<file path="src/rtl/pipe_hazard_ctrl.sv">
// Pipeline sequencing controller: load-use stalls, branch redirect flushes and memory-wait freeze.
// Optional performance counters are built when PIPE_HAZARD_CTRL_PERF_EN is defined.
module pipe_hazard_ctrl #(
    parameter int unsigned REG_W        = 5,
    parameter int unsigned FLUSH_CYCLES = 1,
    parameter int unsigned MEM_TIMEOUT  = 255
) (
    input  logic             clk,
    input  logic             reset,
    input  logic [REG_W-1:0] id_rs1,
    input  logic [REG_W-1:0] id_rs2,
    input  logic             id_uses_rs1,
    input  logic             id_uses_rs2,
    input  logic             ex_valid,
    input  logic             ex_is_load,
    input  logic [REG_W-1:0] ex_rd,
    input  logic             branch_taken,
    input  logic             mem_busy,
    output logic             pc_write,
    output logic             pc_redirect,
    output logic             ifid_stall,
    output logic             ifid_flush,
    output logic             if_valid,
    output logic             idex_stall,
    output logic             idex_flush,
    output logic             mem_timeout,
    output logic [1:0]       state_o
`ifdef PIPE_HAZARD_CTRL_PERF_EN
    ,
    output logic [31:0]      stall_cycles,
    output logic [31:0]      flush_events
`endif
);

    typedef enum logic [1:0] {
        StRun     = 2'd0,
        StFlush   = 2'd1,
        StMemWait = 2'd2
    } state_e;

    state_e      state_q, state_d;
    logic [3:0]  flush_cnt_q, flush_cnt_d;
    logic [15:0] wait_cnt_q, wait_cnt_d;
    logic        timeout_q, timeout_d;
    logic        load_use;

    assign load_use = ex_valid & ex_is_load & (ex_rd != '0) &
                      ((id_uses_rs1 & (id_rs1 == ex_rd)) | (id_uses_rs2 & (id_rs2 == ex_rd)));

    always_comb begin
        pc_write    = 1'b1;
        pc_redirect = 1'b0;
        ifid_stall  = 1'b0;
        ifid_flush  = 1'b0;
        if_valid    = 1'b1;
        idex_stall  = 1'b0;
        idex_flush  = 1'b0;
        state_d     = state_q;
        flush_cnt_d = flush_cnt_q;
        // Busy cycles are counted in every state; any ready cycle clears the count.
        if (mem_busy) begin
            wait_cnt_d = (wait_cnt_q == 16'hFFFF) ? wait_cnt_q : wait_cnt_q + 16'd1;
        end else begin
            wait_cnt_d = '0;
        end
        timeout_d = timeout_q | (mem_busy & (wait_cnt_d == 16'(MEM_TIMEOUT)));

        if (mem_busy) begin
            pc_write   = 1'b0;
            ifid_stall = 1'b1;
            idex_stall = 1'b1;
            if (state_q == StRun) begin
                state_d = StMemWait;
            end
        end else if (state_q == StFlush) begin
            ifid_flush = 1'b1;
            if_valid   = 1'b0;
            if (flush_cnt_q <= 4'd1) begin
                state_d     = StRun;
                flush_cnt_d = '0;
            end else begin
                flush_cnt_d = flush_cnt_q - 4'd1;
            end
        end else begin
            // RUN, and the release cycle of MEM_WAIT, share the same rules.
            state_d = StRun;
            if (ex_valid && branch_taken) begin
                pc_redirect = 1'b1;
                ifid_flush  = 1'b1;
                idex_flush  = 1'b1;
                if_valid    = 1'b0;
                if (FLUSH_CYCLES > 1) begin
                    state_d     = StFlush;
                    flush_cnt_d = 4'(FLUSH_CYCLES - 1);
                end
            end else if (load_use) begin
                pc_write   = 1'b0;
                ifid_stall = 1'b1;
                idex_flush = 1'b1;
            end
        end
    end

    always_ff @(posedge clk or negedge reset) begin
        if (!reset) begin
            state_q     <= StRun;
            flush_cnt_q <= '0;
            wait_cnt_q  <= '0;
            timeout_q   <= 1'b0;
        end else begin
            state_q     <= state_d;
            flush_cnt_q <= flush_cnt_d;
            wait_cnt_q  <= wait_cnt_d;
            timeout_q   <= timeout_d;
        end
    end

    assign mem_timeout = timeout_q;
    assign state_o     = state_q;

`ifdef PIPE_HAZARD_CTRL_PERF_EN
    always_ff @(posedge clk or negedge reset) begin
        if (!reset) begin
            stall_cycles <= '0;
            flush_events <= '0;
        end else begin
            if (!pc_write) begin
                stall_cycles <= stall_cycles + 32'd1;
            end
            if (pc_redirect) begin
                flush_events <= flush_events + 32'd1;
            end
        end
    end
`endif

endmodule

</file>
<file path="config.mk">
export PLATFORM = asap7
export DESIGN_NAME = pipe_hazard_ctrl
export DESIGN_NICKNAME = d
export VERILOG_FILES = /design/src/rtl/pipe_hazard_ctrl.sv
export SDC_FILE = /design/constraint.sdc
export NUM_CORES = 1
export LEC_CHECK = 0
export ABC_AREA = 1
export CORE_ASPECT_RATIO = 0.6
export CORE_MARGIN = 1
export CORE_UTILIZATION = 65
export CORNER = TC
export CTS_BUF_LIST = BUFx4_ASAP7_75t_R
export DETAILED_ROUTE_END_ITERATION = 8
export DONT_BUFFER_PORTS = 1
export PLACE_DENSITY = 0.82
export SLEW_MARGIN = 0
export SYNTH_ARGS = -nofsm -noshare
export SYNTH_HDL_FRONTEND = slang
export SYNTH_SLANG_ARGS = --single-unit
</file>
<file path="constraint.sdc">
# times in ps, capacitances in fF
create_clock -name clk -period 790 [get_ports clk]
set_clock_uncertainty 10 [all_clocks]
set_input_delay 79 -clock clk [delete_from_list [all_inputs] [get_ports clk]]
set_output_delay 79 -clock clk [all_outputs]
set_load 5 [all_outputs]
</file>
==> results of run 1 <==
critical path, stage by stage:
cell and delay, ps:
INVx1_ASAP7_75t_R 73, AND3x1_ASAP7_75t_R 93, INVx1_ASAP7_75t_R 50
metrics by stage:
stage	util	instance area, µm²	cells	power [mW]	worst slack [ps]
2_1_floorplan	-	21.9	171	0.0252	457
3_3_place_gp	0.700	22.2	196	0.0247	405
3_5_place_dp	0.700	22.2	196	0.0248	405
4_1_cts	0.714	22.7	201	0.0407	405
5_1_grt	0.714	22.7	201	0.0419	396
6_report	0.714	22.7	201	0.0406	403
synth_stat cells:
cell | n | area share
XOR2x2_ASAP7_75t_R | 15 | 0.11
OAI21x1_ASAP7_75t_R | 6 | 0.033
AND3x1_ASAP7_75t_R | 1 | 0.0041
OR5x1_ASAP7_75t_R | 1 | 0.0055
NOR2x1_ASAP7_75t_R | 23 | 0.095
DFFASRHQNx1_ASAP7_75t_R | 18 | 0.32
AOI21x1_ASAP7_75t_R | 15 | 0.083
NOR3x1_ASAP7_75t_R | 2 | 0.015
AND3x2_ASAP7_75t_R | 1 | 0.0048
OR3x1_ASAP7_75t_R | 2 | 0.0083
TIELOx1_ASAP7_75t_R | 1 | 0.0021
NOR2x2_ASAP7_75t_R | 4 | 0.028
OA21x2_ASAP7_75t_R | 7 | 0.034
NAND2x2_ASAP7_75t_R | 4 | 0.028
AND2x4_ASAP7_75t_R | 1 | 0.0069
OR4x1_ASAP7_75t_R | 2 | 0.0096
XNOR2x2_ASAP7_75t_R | 3 | 0.023
AO21x1_ASAP7_75t_R | 2 | 0.0083
NAND3x1_ASAP7_75t_R | 3 | 0.023
INVx1_ASAP7_75t_R | 14 | 0.029
NAND2x1_ASAP7_75t_R | 15 | 0.062
BUFx2_ASAP7_75t_R | 5 | 0.017
BUFx6f_ASAP7_75t_R | 2 | 0.014
TIEHIx1_ASAP7_75t_R | 1 | 0.0021
AO31x2_ASAP7_75t_R | 1 | 0.011
AND2x2_ASAP7_75t_R | 5 | 0.021
final timing paths:
kind / slack [ps] / endpoint / cells past startpoint / startpoint
worst max-delay path: 403 / if_valid / 3 / mem_busy
max in group asynchronous: 728 / wait_cnt_q[1] / 1 / reset
worst min-delay path: 2 / state_o[1] / 0 / mem_busy
min in group asynchronous: 23 / wait_cnt_q[11] / 1 / reset
worst max register to register: 480 / mem_timeout / 10 / wait_cnt_q[0]
worst min register to register: 45 / mem_timeout / 1 / mem_timeout
layer usage:
layer	wire length [µm]	GRT usage
M7	0	0
M5	11	0.0146
M3	147	0.133
M2	130	0.166
M4	54	0.0414
M6	0	0
cells by family (layout without fill, tap and decap cells):
| family | Yosys count | after routing | share of synthesized area |
|---|---|---|---|
| AND/OR/NAND/NOR | 64 | 64 | 0.309 |
| AO/OA/AOI/OAI | 31 | 31 | 0.169 |
| flip-flops | 18 | 18 | 0.322 |
| buffers and inverters | 21 | 19 | 0.0598 |
| XOR/XNOR | 18 | 18 | 0.136 |
| other | 2 | 19 | 0.00413 |
power groups by stage:
stage                     logic (mW)  clock network, mW  registers (mW)
final                        0.00769             0.0157          0.0171
after global routing         0.00807             0.0166          0.0172
after CTS                    0.00771             0.0158          0.0172
after detailed placement     0.00712                  0          0.0177
after global placement       0.00706                  0          0.0176
after floorplan              0.00762                  0          0.0176
final cells by class:
cell class                 count  area, µm²  area share
timing repair buffer           1     0.0729     0.00322
multi-input combinational    113       13.0       0.575
inverter                      14      0.612      0.0270
clock buffer                   3      0.306      0.0135
tap                           32      0.933      0.0412
clock inverter                 1     0.0583     0.00257
sequential                    18       6.82       0.301
tie                           19      0.831      0.0367
flip-flops by register name, summed over array words and instances, names as in the netlist:
name and cells:
mem_timeout 1, state_o 1, wait_cnt_q 16
==> summary.json, run 1 <==
{
  "outcome": {"value": "complete, no violations"},
  "design.final.nets": {"value": 193},
  "routed-via-count": {"value": 1306},
  "cts-resized-gates": {"value": 0},
  "floorplan.io_pins": {"value": 33},
  "cts_tree": {"value": "done"},
  "chipHeight": {"value": 6.42, "unit": "µm"},
  "finalSetupViolations": {"value": 0},
  "clock_power_share": {"value": 0.388},
  "cts.reportedPaths.clkPinSlew": {"value": 20, "unit": "ps"},
  "crit_type": {"value": "input pin to output port"},
  "fp.dieArea": {"value": 60.2, "unit": "µm²"},
  "ys_seq_area_frac": {"value": 0.322},
  "viasPerCell": {"value": 6.50},
  "share_comb_of_total_power": {"value": 0.190},
  "cts.sinks": {"value": 18},
  "first_pass_grt_wire_length": {"value": 544, "unit": "µm"},
  "remaining_drc_errors": {"value": 0},
  "antenna_cells_inserted": {"value": 0},
  "internal_power": {"value": 0.0270, "unit": "mW"},
  "max_frequency": {"value": 2580, "unit": "MHz"},
  "slew_at_the_pin_closest_to_its_max_slew_limit": {"value": 167, "unit": "ps"},
  "timing_max_transition_violations_final": {"value": 0},
  "most_common_cell_after_layout_fill_and_taps_aside": {"value": "NOR2x1_ASAP7_75t_R"},
  "syn-cell-area": {"value": 21.2, "unit": "µm²"},
  "hold_ws": {"value": 2.20, "unit": "ps"},
  "seq_power_share": {"value": 0.422},
  "critPathCaptureType": {"value": "output port"},
  "yosys_warnings": {"value": 1},
  "avgSynthCellArea": {"value": 0.138, "unit": "µm²"},
  "cp.required": {"value": 701, "unit": "ps"},
  "grt_max_degree": {"value": 19},
  "clock_tree.root_cell": {"value": "BUFx4_ASAP7_75t_R"},
  "p_sw": {"value": 0.0135, "unit": "mW"},
  "layout-area-overhead-vs-synth": {"value": 6.88, "unit": "%"},
  "io_buffers": {"value": 0},
  "drv.max_cap_violation_count": {"value": 0},
  "layout_common_cells": {"value": "NOR2x1_ASAP7_75t_R (23), DFFASRHQNx1_ASAP7_75t_R (18), TIEHIx1_ASAP7_75t_R (18)"},
  "first_global_vias": {"value": 1187},
  "yosys.cell_types.count": {"value": 26},
  "detailedRoute.firstIterationViolations": {"value": 2},
  "htreeDepth": {"value": 1},
  "type_of_the_most_critical_hold_path": {"value": "input pin to flop"},
  "n_fill_cell": {"value": 177},
  "p_sw_frac": {"value": 0.333},
  "post-cts-setup-buffers": {"value": 0},
  "path_max_fanout": {"value": 16},
  "cts-buffers-inserted": {"value": 3},
  "cts-hold-fix-buffers": {"value": 1},
  "die_x": {"value": 9.37, "unit": "µm"},
  "timing.final.crit_share": {"value": 0.490},
  "drive_gt1_frac": {"value": 0.272},
  "drt-wirelength-per-cell": {"value": 1.71, "unit": "µm"},
  "gpl.final_weighted_congestion": {"value": 0.570},
  "rows": {"value": 16},
  "timing.setup.tns": {"value": 0, "unit": "ps"},
  "core": {"value": 31.7, "unit": "µm²"},
  "total_leakage_power": {"value": 15.3, "unit": "nW"},
  "clk_latency": {"value": 52, "unit": "ps"},
  "syn-instance-count": {"value": 154},
  "cts.path.max_buffers": {"value": 2},
  "slew_headroom": {"value": 0.477},
  "kind_of_start_point_of_the_critical_path": {"value": "input pin"},
  "cellPowerDensity": {"value": 1790, "unit": "nW/µm²"},
  "synth_seq_cells": {"value": 18},
  "cp_data_arrival_time": {"value": 298, "unit": "ps"},
  "final_critical_path_time_including_i_o_delays_and_setup": {"value": 387, "unit": "ps"},
  "grt_setup_unrepaired": {"value": "false"},
  "route.antenna.remaining_nets": {"value": 0},
  "detailed_route_wire_length": {"value": 343, "unit": "µm"},
  "detailedPlacementHpwl": {"value": 291, "unit": "µm"},
  "drt_pre_antenna_iters": {"value": 4},
  "initial_utilization": {"value": 0.668},
  "vdd_ir_drop_max": {"value": 677, "unit": "µV"},
  "final-hold-violation-count": {"value": 0},
  "grtUsageTotal": {"value": 0.0721},
  "gr-total-overflow": {"value": 0}
}
No activity file was read; power rests on OpenSTA's default activity.
==> run 2: changes to the inputs <==
- ABC_AREA: 1 -> 0
- CORE_UTILIZATION: 65 -> 64
- PLACE_DENSITY: 0.82 -> 0.8
- clock period: 790 -> 390 ps (I/O delays scaled with it)
==> run 2 against run 1 <==
Critical path depth up 3. Final area down 15%. Register-to-register slack worse by 440 ps. Clock-buffer cell count unchanged. Hold slack worse by 1.4 ps. Via count down 4.3%. Synthesized cell count down 20%. Power up 98%. Critical path type is now flop to flop. Critical endpoint is now mem_timeout. Largest power group unchanged.
==> summary.json, run 2 <==
{
  "final_critical_path_time_including_i_o_delays_and_setup": {"value": 353, "unit": "ps"},
  "xor_and_xnor_fraction_of_the_mapped_netlist_area": {"value": 0.153, "change": "was 0.136"},
  "htreeDepth": {"value": 1, "change": "unchanged"},
  "rows": {"value": 14, "change": "was 16"},
  "floorplan.io_pins": {"value": 33, "change": "unchanged"},
  "initial_utilization": {"value": 0.699, "change": "was 0.668"},
  "critPathCaptureType": {"value": "flop", "change": "was output port"},
  "ys_seq_area_frac": {"value": 0.383, "change": "was 0.322"},
  "clock_tree.root_cell": {"value": "BUFx4_ASAP7_75t_R", "change": "unchanged"},
  "slowest_stage": {"value": "DFFASRHQNx1_ASAP7_75t_R", "change": "was AND3x1_ASAP7_75t_R"},
  "layout-area-overhead-vs-synth": {"value": 8.42, "unit": "%", "change": "was 6.88%"},
  "io_buffers": {"value": 0, "change": "unchanged"},
  "fp.dieArea": {"value": 53.7, "unit": "µm²", "change": "was 60.2 µm²"},
  "ys_top_cells_by_area": {"value": "DFFASRHQNx1_ASAP7_75t_R (38%), XNOR2x2_ASAP7_75t_R (9.9%), OA21x2_ASAP7_75t_R (5.7%)", "change": "was DFFASRHQNx1_ASAP7_75t_R (32%), XOR2x2_ASAP7_75t_R (11%), NOR2x1_ASAP7_75t_R (9.5%)"},
  "finalSetupViolations": {"value": 0, "change": "unchanged"},
  "syn-cell-area": {"value": 17.8, "unit": "µm²", "change": "was 21.2 µm²"},
  "clk_latency": {"value": 51, "unit": "ps", "change": "was 52 ps"},
  "core": {"value": 25.5, "unit": "µm²", "change": "was 31.7 µm²"},
  "chipHeight": {"value": 6.09, "unit": "µm", "change": "was 6.42 µm"},
  "detailedRoute.firstIterationViolations": {"value": 26, "change": "was 2"},
  "gr-total-overflow": {"value": 0, "change": "unchanged"},
  "slew_at_the_pin_closest_to_its_max_slew_limit": {"value": 96.5, "unit": "ps", "change": "was 167 ps"},
  "detailedPlacementHpwl": {"value": 254, "unit": "µm", "change": "was 291 µm"},
  "layout_common_cells": {"value": "DFFASRHQNx1_ASAP7_75t_R (18), TIEHIx1_ASAP7_75t_R (18), XNOR2x2_ASAP7_75t_R (11)", "change": "was NOR2x1_ASAP7_75t_R (23), DFFASRHQNx1_ASAP7_75t_R (18), TIEHIx1_ASAP7_75t_R (18)"},
  "reg2reg_slack": {"value": 37, "unit": "ps", "change": "was 480 ps"},
  "max_frequency": {"value": 2830, "unit": "MHz"},
  "synth_comb_area_leader": {"value": "simple AND/OR/NAND/NOR gates", "change": "unchanged"},
  "cts_tree": {"value": "done", "change": "unchanged"},
  "regMostFlops": {"value": "wait_cnt_q", "change": "unchanged"},
  "cts.reportedPaths.clkPinSlew": {"value": 20, "unit": "ps", "change": "about the same"},
  "detailed_route_wire_length": {"value": 331, "unit": "µm", "change": "was 343 µm"},
  "cellPowerDensity": {"value": 4170, "unit": "nW/µm²", "change": "was 1790 nW/µm²"},
  "yosys.cell_types.count": {"value": 27, "change": "was 26"},
  "avgSynthCellArea": {"value": 0.145, "unit": "µm²", "change": "was 0.138 µm²"},
  "cp.required": {"value": 429, "unit": "ps", "change": "was 701 ps"},
  "cts-resized-gates": {"value": 0, "change": "unchanged"},
  "post-synth-top-count-cell": {"value": "DFFASRHQNx1_ASAP7_75t_R", "change": "was NOR2x1_ASAP7_75t_R"},
  "drv.max_cap_violation_count": {"value": 0, "change": "unchanged"},
  "synth-async-reset-ratio": {"value": 1.00, "change": "unchanged"},
  "outcome": {"value": "complete, no violations", "change": "unchanged"},
  "final-hold-violation-count": {"value": 0, "change": "unchanged"},
  "cp_data_arrival_time": {"value": 392, "unit": "ps", "change": "was 298 ps"},
  "first_pass_grt_wire_length": {"value": 532, "unit": "µm", "change": "was 544 µm"},
  "post-cts-setup-buffers": {"value": 0, "change": "unchanged"},
  "synth_seq_cells": {"value": 18, "change": "unchanged"},
  "kind_of_start_point_of_the_critical_path": {"value": "flop", "change": "was input pin"},
  "slew_headroom": {"value": 0.698, "change": "was 0.477"},
  "drt-wirelength-per-cell": {"value": 1.98, "unit": "µm", "change": "was 1.71 µm"},
  "yosys-top-cells-count": {"value": "DFFASRHQNx1_ASAP7_75t_R (18), XNOR2x2_ASAP7_75t_R (11), OA21x2_ASAP7_75t_R (10)", "change": "was NOR2x1_ASAP7_75t_R (23), DFFASRHQNx1_ASAP7_75t_R (18), AOI21x1_ASAP7_75t_R (15), NAND2x1_ASAP7_75t_R (15), XOR2x2_ASAP7_75t_R (15)"},
  "fin_total_pwr": {"value": 0.0805, "unit": "mW", "change": "was 0.0406 mW"},
  "post_synth_and_or_nand_nor_area_fraction": {"value": 0.235, "change": "was 0.309"},
  "timing.setup.tns": {"value": 0, "unit": "ps", "change": "unchanged"},
  "cts.path.max_buffers": {"value": 2, "change": "unchanged"},
  "flip_flop_count_of_the_largest_register_all_copies_and_words_added": {"value": 16, "change": "unchanged"},
  "route.antenna.remaining_nets": {"value": 0, "change": "unchanged"},
  "yosys_warnings": {"value": 1, "change": "unchanged"},
  "r2r_end": {"value": "mem_timeout", "change": "unchanged"},
  "type_of_the_most_critical_hold_path": {"value": "input pin to asynchronous set/reset pin", "change": "was input pin to flop"},
  "timing.final.crit_share": {"value": 0.905},
  "critPathBufInv": {"value": 0, "change": "was 2"},
  "die_x": {"value": 8.81, "unit": "µm", "change": "was 9.37 µm"},
  "crit_type": {"value": "flop to flop", "change": "was input pin to output port"},
  "antenna_cells_inserted": {"value": 0, "change": "unchanged"},
  "synth_adder_area_share": {"value": 0, "change": "unchanged"},
  "viasPerCell": {"value": 7.49, "change": "was 6.50"},
  "syn-instance-count": {"value": 123, "change": "was 154"},
  "grtUsageTotal": {"value": 0.0827, "change": "was 0.0721"},
  "first_global_vias": {"value": 1126, "change": "was 1187"},
  "drive_gt1_frac": {"value": 0.353, "change": "was 0.272"},
  "crit_path_cell_trace": {"value": "OR4x1 > OR4x1 > OR3x2 > OA211x2 > OA211x2 > AO31x2", "change": "was INVx1 > AND3x1 > INVx1"},
  "synth.largest_area_cell": {"value": "DFFASRHQNx1_ASAP7_75t_R", "change": "unchanged"},
  "grt_setup_unrepaired": {"value": "false", "change": "unchanged"},
  "vdd_ir_drop_max": {"value": 1260, "unit": "µV", "change": "was 677 µV"},
  "synth-compound-area-share": {"value": 0.170, "change": "was 0.169"},
  "detailed_place.area": {"value": 18.7, "unit": "µm²", "change": "was 22.2 µm²"},
  "drt_pre_antenna_iters": {"value": 2, "change": "was 4"},
  "path_max_fanout": {"value": 8, "change": "was 16"},
  "critPathTopFamily": {"value": "simple AND/OR/NAND/NOR gates", "change": "was buffers and inverters"},
  "final_area": {"value": 19.3, "unit": "µm²", "change": "was 22.7 µm²"},
  "remaining_drc_errors": {"value": 0, "change": "unchanged"},
  "crit-reg2reg-launch": {"value": "wait_cnt_q[0]", "change": "unchanged"},
  "grt_max_degree": {"value": 19, "change": "unchanged"},
  "synthDominantCellAreaShare": {"value": 0.383, "change": "was 0.322"},
  "cts-hold-fix-buffers": {"value": 4, "change": "was 1"},
  "routed-via-count": {"value": 1250, "change": "was 1306"},
  "synth_top_flop_cell": {"value": "DFFASRHQNx1_ASAP7_75t_R", "change": "unchanged"},
  "cts-buffers-inserted": {"value": 3, "change": "unchanged"},
  "total_leakage_power": {"value": 13.7, "unit": "nW", "change": "was 15.3 nW"},
  "timing_max_transition_violations_final": {"value": 0, "change": "unchanged"},
  "ff2ff_path_depth": {"value": 6, "change": "was 10"},
  "cts.sinks": {"value": 18, "change": "unchanged"},
  "design.final.nets": {"value": 164, "change": "was 193"},
  "gpl.final_weighted_congestion": {"value": 0.535, "change": "was 0.570"},
  "slowest_delay": {"value": 78, "unit": "ps", "change": "was 93 ps"}
}
==> run 2: logic make-up (layout without fill, tap and decap cells) <==
group,after synthesis,count (layout)
flops,18,18
buf+inv,15,14
other cells,2,19
compound gates,27,27
simple gates,44,44
xor+xnor,17,17
==> run 2: how the worst max path moves through the flow <==
stage	to	startpoint	cells after the start
after detailed placement	mem_timeout	wait_cnt_q[0]	6
after CTS	mem_timeout	wait_cnt_q[0]	6
final	mem_timeout	wait_cnt_q[0]	6
after global placement	mem_timeout	wait_cnt_q[0]	6
after global routing	mem_timeout	wait_cnt_q[0]	6
after floorplan	mem_timeout	wait_cnt_q[0]	7
==> run 2: per-stage QoR <==
step / hold slack (ps) / setup WS, ps / util / instances
floorplan: 7.84 / 52.5 / - / 140
global placement: 8.13 / 44.6 / 0.734 / 160
detailed placement: 8.16 / 38.8 / 0.734 / 160
CTS: 1.24 / 38.3 / 0.758 / 167
global route: 1.53 / 29.8 / 0.758 / 167
finish: 0.850 / 37.2 / 0.758 / 167
==> run 2: metal layers <==
| layer | vias up | global-route usage | routed length (µm) |
|---|---|---|---|
| M4 | 29 | 0.0383 | 48 |
| M3 | 116 | 0.148 | 144 |
| M2 | 666 | 0.180 | 113 |
| M5 | 2 | 0.0432 | 24 |
| M7 | - | 0 | 0 |
| M6 | 0 | 0 | 1 |
| M1 | 437 | - | - |
==> run 2: worst reg2reg max path: cells and delay by family (launching register included) <==
kind	cells	stage delay [ps]
AND/OR/NAND/NOR	3	171
AO/OA/AOI/OAI	3	92
flip-flops	1	78
==> run 2: area by class of cell <==
cell class / instances / area, µm²
clock buffers: 3 / 0.306
fillers: 146 / 6.18
inverters: 7 / 0.306
multi-input cells: 88 / 9.96
flip-flops and latches: 18 / 6.82
well taps: 28 / 0.816
tie cells: 19 / 0.831
repair buffers: 4 / 0.292
==> run 2: power breakdown <==
group	internal [mW]	leakage (nW)	switching (mW)
registers	0.0323	2.61	0.00114
logic	0.00843	10.7	0.00844
clock network	0.0140	0.358	0.0162
total	0.0547	13.7	0.0258
==> run 3: changes to the inputs <==
==> constraint.sdc (replaced) <==
# times in ps, capacitances in fF
create_clock -name clk -period 390 [get_ports clk]
set_clock_uncertainty 10 [all_clocks]
set_input_delay 0 -clock clk [delete_from_list [all_inputs] [get_ports clk]]
set_output_delay 0 -clock clk [all_outputs]
set_load 5 [all_outputs]
==> run 3 against run 2 <==
Core utilization grew 1.1 points. First-iteration DRC count grew 23%. Global-route usage grew 0.18 points. Routed wire length grew 2.1%. Worst setup slack lost 0.71 ps. Combinational power grew 6%. Power grew 1.4%. Register-to-register slack is essentially flat. Largest cell class unchanged. Highest routed layer is now M5.
==> summary.json, run 3 (synthesized netlist as in run 2, its figures left out) <==
{
  "place_inst": {"value": 160, "change": "unchanged"},
  "vdd_ir_drop_max": {"value": 1250, "unit": "µV", "change": "was 1260 µV"},
  "htreeDepth": {"value": 1, "change": "unchanged"},
  "reg2reg_slack": {"value": 36, "unit": "ps", "change": "was 37 ps"},
  "seqCellArea": {"value": 6.82, "unit": "µm²", "change": "unchanged"},
  "cts.path.max_buffers": {"value": 2, "change": "unchanged"},
  "regMostFlops": {"value": "wait_cnt_q", "change": "unchanged"},
  "gpl.final_weighted_congestion": {"value": 0.535, "change": "unchanged"},
  "detailedRoute.firstIterationViolations": {"value": 32, "change": "was 26"},
  "max_frequency": {"value": 2830, "unit": "MHz", "change": "about the same"},
  "crit_path_cell_trace": {"value": "OR4x1 > OR4x1 > OR3x2 > OA211x2 > OA211x2 > AO31x2", "change": "unchanged"},
  "final_critical_path_time_including_i_o_delays_and_setup": {"value": 354, "unit": "ps", "change": "was 353 ps"},
  "first_global_vias": {"value": 1156, "change": "was 1126"},
  "layout_common_cells": {"value": "DFFASRHQNx1_ASAP7_75t_R (18), TIEHIx1_ASAP7_75t_R (18), XNOR2x2_ASAP7_75t_R (11)", "change": "unchanged"},
  "kind_of_start_point_of_the_critical_path": {"value": "flop", "change": "unchanged"},
  "floorplan.io_pins": {"value": 33, "change": "unchanged"},
  "drt-wirelength-per-cell": {"value": 1.98, "unit": "µm", "change": "about the same"},
  "cp_data_arrival_time": {"value": 392, "unit": "ps", "change": "about the same"},
  "non_filler_cells_in_the_finished_layout": {"value": 171, "change": "was 167"},
  "drt_pre_antenna_iters": {"value": 3, "change": "was 2"},
  "cp.required": {"value": 429, "unit": "ps", "change": "about the same"},
  "n_fill_cell": {"value": 141, "change": "was 146"},
  "gr-total-overflow": {"value": 0, "change": "unchanged"},
  "grt_setup_unrepaired": {"value": "false", "change": "unchanged"},
  "cts_tree": {"value": "done", "change": "unchanged"},
  "initial_utilization": {"value": 0.699, "change": "unchanged"},
  "finalWorstSetupSlack": {"value": 36.5, "unit": "ps", "change": "was 37.2 ps"},
  "cts.sinks": {"value": 18, "change": "unchanged"},
  "flip_flop_count_of_the_largest_register_all_copies_and_words_added": {"value": 16, "change": "unchanged"},
  "cts-buffers-inserted": {"value": 3, "change": "unchanged"},
  "type_of_the_most_critical_hold_path": {"value": "input pin to flop", "change": "was input pin to asynchronous set/reset pin"},
  "final-hold-violation-count": {"value": 0, "change": "unchanged"},
  "cts-hold-fix-buffers": {"value": 8, "change": "was 4"},
  "first_pass_grt_wire_length": {"value": 543, "unit": "µm", "change": "was 532 µm"},
  "cts.reportedPaths.clkPinSlew": {"value": 20, "unit": "ps", "change": "about the same"},
  "clock_tree.root_cell": {"value": "BUFx4_ASAP7_75t_R", "change": "unchanged"},
  "slowest_delay": {"value": 78, "unit": "ps", "change": "about the same"},
  "place_worst_setup_slack": {"value": 38.8, "unit": "ps", "change": "unchanged"},
  "chipHeight": {"value": 6.09, "unit": "µm", "change": "unchanged"},
  "remaining_drc_errors": {"value": 0, "change": "unchanged"},
  "slowest_stage": {"value": "DFFASRHQNx1_ASAP7_75t_R", "change": "unchanged"},
  "rows": {"value": 14, "change": "unchanged"},
  "critPathCaptureType": {"value": "flop", "change": "unchanged"},
  "core": {"value": 25.5, "unit": "µm²", "change": "unchanged"},
  "grtUsageTotal": {"value": 0.0845, "change": "was 0.0827"},
  "detailedPlacementHpwl": {"value": 254, "unit": "µm", "change": "unchanged"},
  "cellPowerDensity": {"value": 4160, "unit": "nW/µm²", "change": "was 4170 nW/µm²"},
  "total_leakage_power": {"value": 14.0, "unit": "nW", "change": "was 13.7 nW"},
  "drive_gt1_frac": {"value": 0.371, "change": "was 0.353"},
  "outcome": {"value": "complete, no violations", "change": "unchanged"},
  "timing.final.crit_share": {"value": 0.907, "change": "was 0.905"},
  "crit_type": {"value": "flop to flop", "change": "unchanged"},
  "routed-via-count": {"value": 1257, "change": "was 1250"},
  "slew_headroom": {"value": 0.698, "change": "about the same"},
  "detailed_route_wire_length": {"value": 338, "unit": "µm", "change": "was 331 µm"},
  "finalSetupViolations": {"value": 0, "change": "unchanged"},
  "timing_max_transition_violations_final": {"value": 0, "change": "unchanged"},
  "clk_latency": {"value": 51, "unit": "ps", "change": "about the same"},
  "io_buffers": {"value": 0, "change": "unchanged"},
  "slew_at_the_pin_closest_to_its_max_slew_limit": {"value": 96.7, "unit": "ps", "change": "was 96.5 ps"},
  "antenna_cells_inserted": {"value": 0, "change": "unchanged"},
  "layout-area-overhead-vs-synth": {"value": 10.1, "unit": "%", "change": "was 8.42%"},
  "design.final.nets": {"value": 168, "change": "was 164"},
  "cts-resized-gates": {"value": 0, "change": "unchanged"},
  "post-cts-setup-buffers": {"value": 0, "change": "unchanged"},
  "timing.setup.tns": {"value": 0, "unit": "ps", "change": "unchanged"},
  "die_x": {"value": 8.81, "unit": "µm", "change": "unchanged"},
  "route.antenna.remaining_nets": {"value": 0, "change": "unchanged"},
  "grt_max_degree": {"value": 19, "change": "unchanged"},
  "path_max_fanout": {"value": 8, "change": "unchanged"},
  "multi_input_comb_area": {"value": 9.96, "unit": "µm²", "change": "unchanged"},
  "fp.dieArea": {"value": 53.7, "unit": "µm²", "change": "unchanged"},
  "viasPerCell": {"value": 7.35, "change": "was 7.49"},
  "drv.max_cap_violation_count": {"value": 0, "change": "unchanged"}
}
## run 3: layer usage
| layer | track usage | part of all wire | vias up | wire length (µm) |
|---|---|---|---|---|
| M5 | 0.0449 | 0.074 | 0 | 25 |
| M1 | - | - | 445 | - |
| M6 | 0 | 0 | 0 | 0 |
| M7 | 0 | 0 | - | 0 |
| M4 | 0.0398 | 0.16 | 26 | 54 |
| M3 | 0.151 | 0.43 | 121 | 145 |
| M2 | 0.183 | 0.33 | 665 | 113 |
## run 3: worst max-delay path, delay by kind of cell (launching register included)
family	cells	cell delay, ps
and+or+nand+nor	3	170
DFF	1	78
AOI/OAI and AO/OA	3	92
## run 3: where the power goes
group | leakage (nW) | switching (mW) | internal (mW)
combinational | 11.0 | 0.00898 | 0.00894
clock | 0.358 | 0.0163 | 0.0140
sequential | 2.61 | 0.00111 | 0.0323
## run 3: final cells by class
type,instances,share of cell area
Clock buffer,3,0.0156
Inverter,7,0.0156
Multi-Input combinational cell,88,0.507
Sequential cell,18,0.348
Tap cell,28,0.0416
Tie cell,19,0.0423
Timing Repair Buffer,8,0.0297
## run 3: through the flow
step | hold slack (ps) | util | cell area (µm²) | power, mW
after floorplan | -31.2 | - | 18.6 | 0.0498
after global placement | -30.9 | 0.734 | 18.7 | 0.0485
after detailed placement | -30.8 | 0.734 | 18.7 | 0.0488
after CTS | 5.84 | 0.769 | 19.6 | 0.0816
after global routing | 7.47 | 0.769 | 19.6 | 0.0848
final | 5.73 | 0.769 | 19.6 | 0.0816
## run 3: worst paths after layout
path | from | end | cells after the start
max | wait_cnt_q[0] | mem_timeout | 6
min | mem_busy | wait_cnt_q[12] | 3
max reg2reg | wait_cnt_q[0] | mem_timeout | 6
min reg2reg | wait_cnt_q[12] | wait_cnt_q[12] | 2
max in group asynchronous | reset | wait_cnt_q[4] | 5
min in group asynchronous | reset | wait_cnt_q[11] | 5
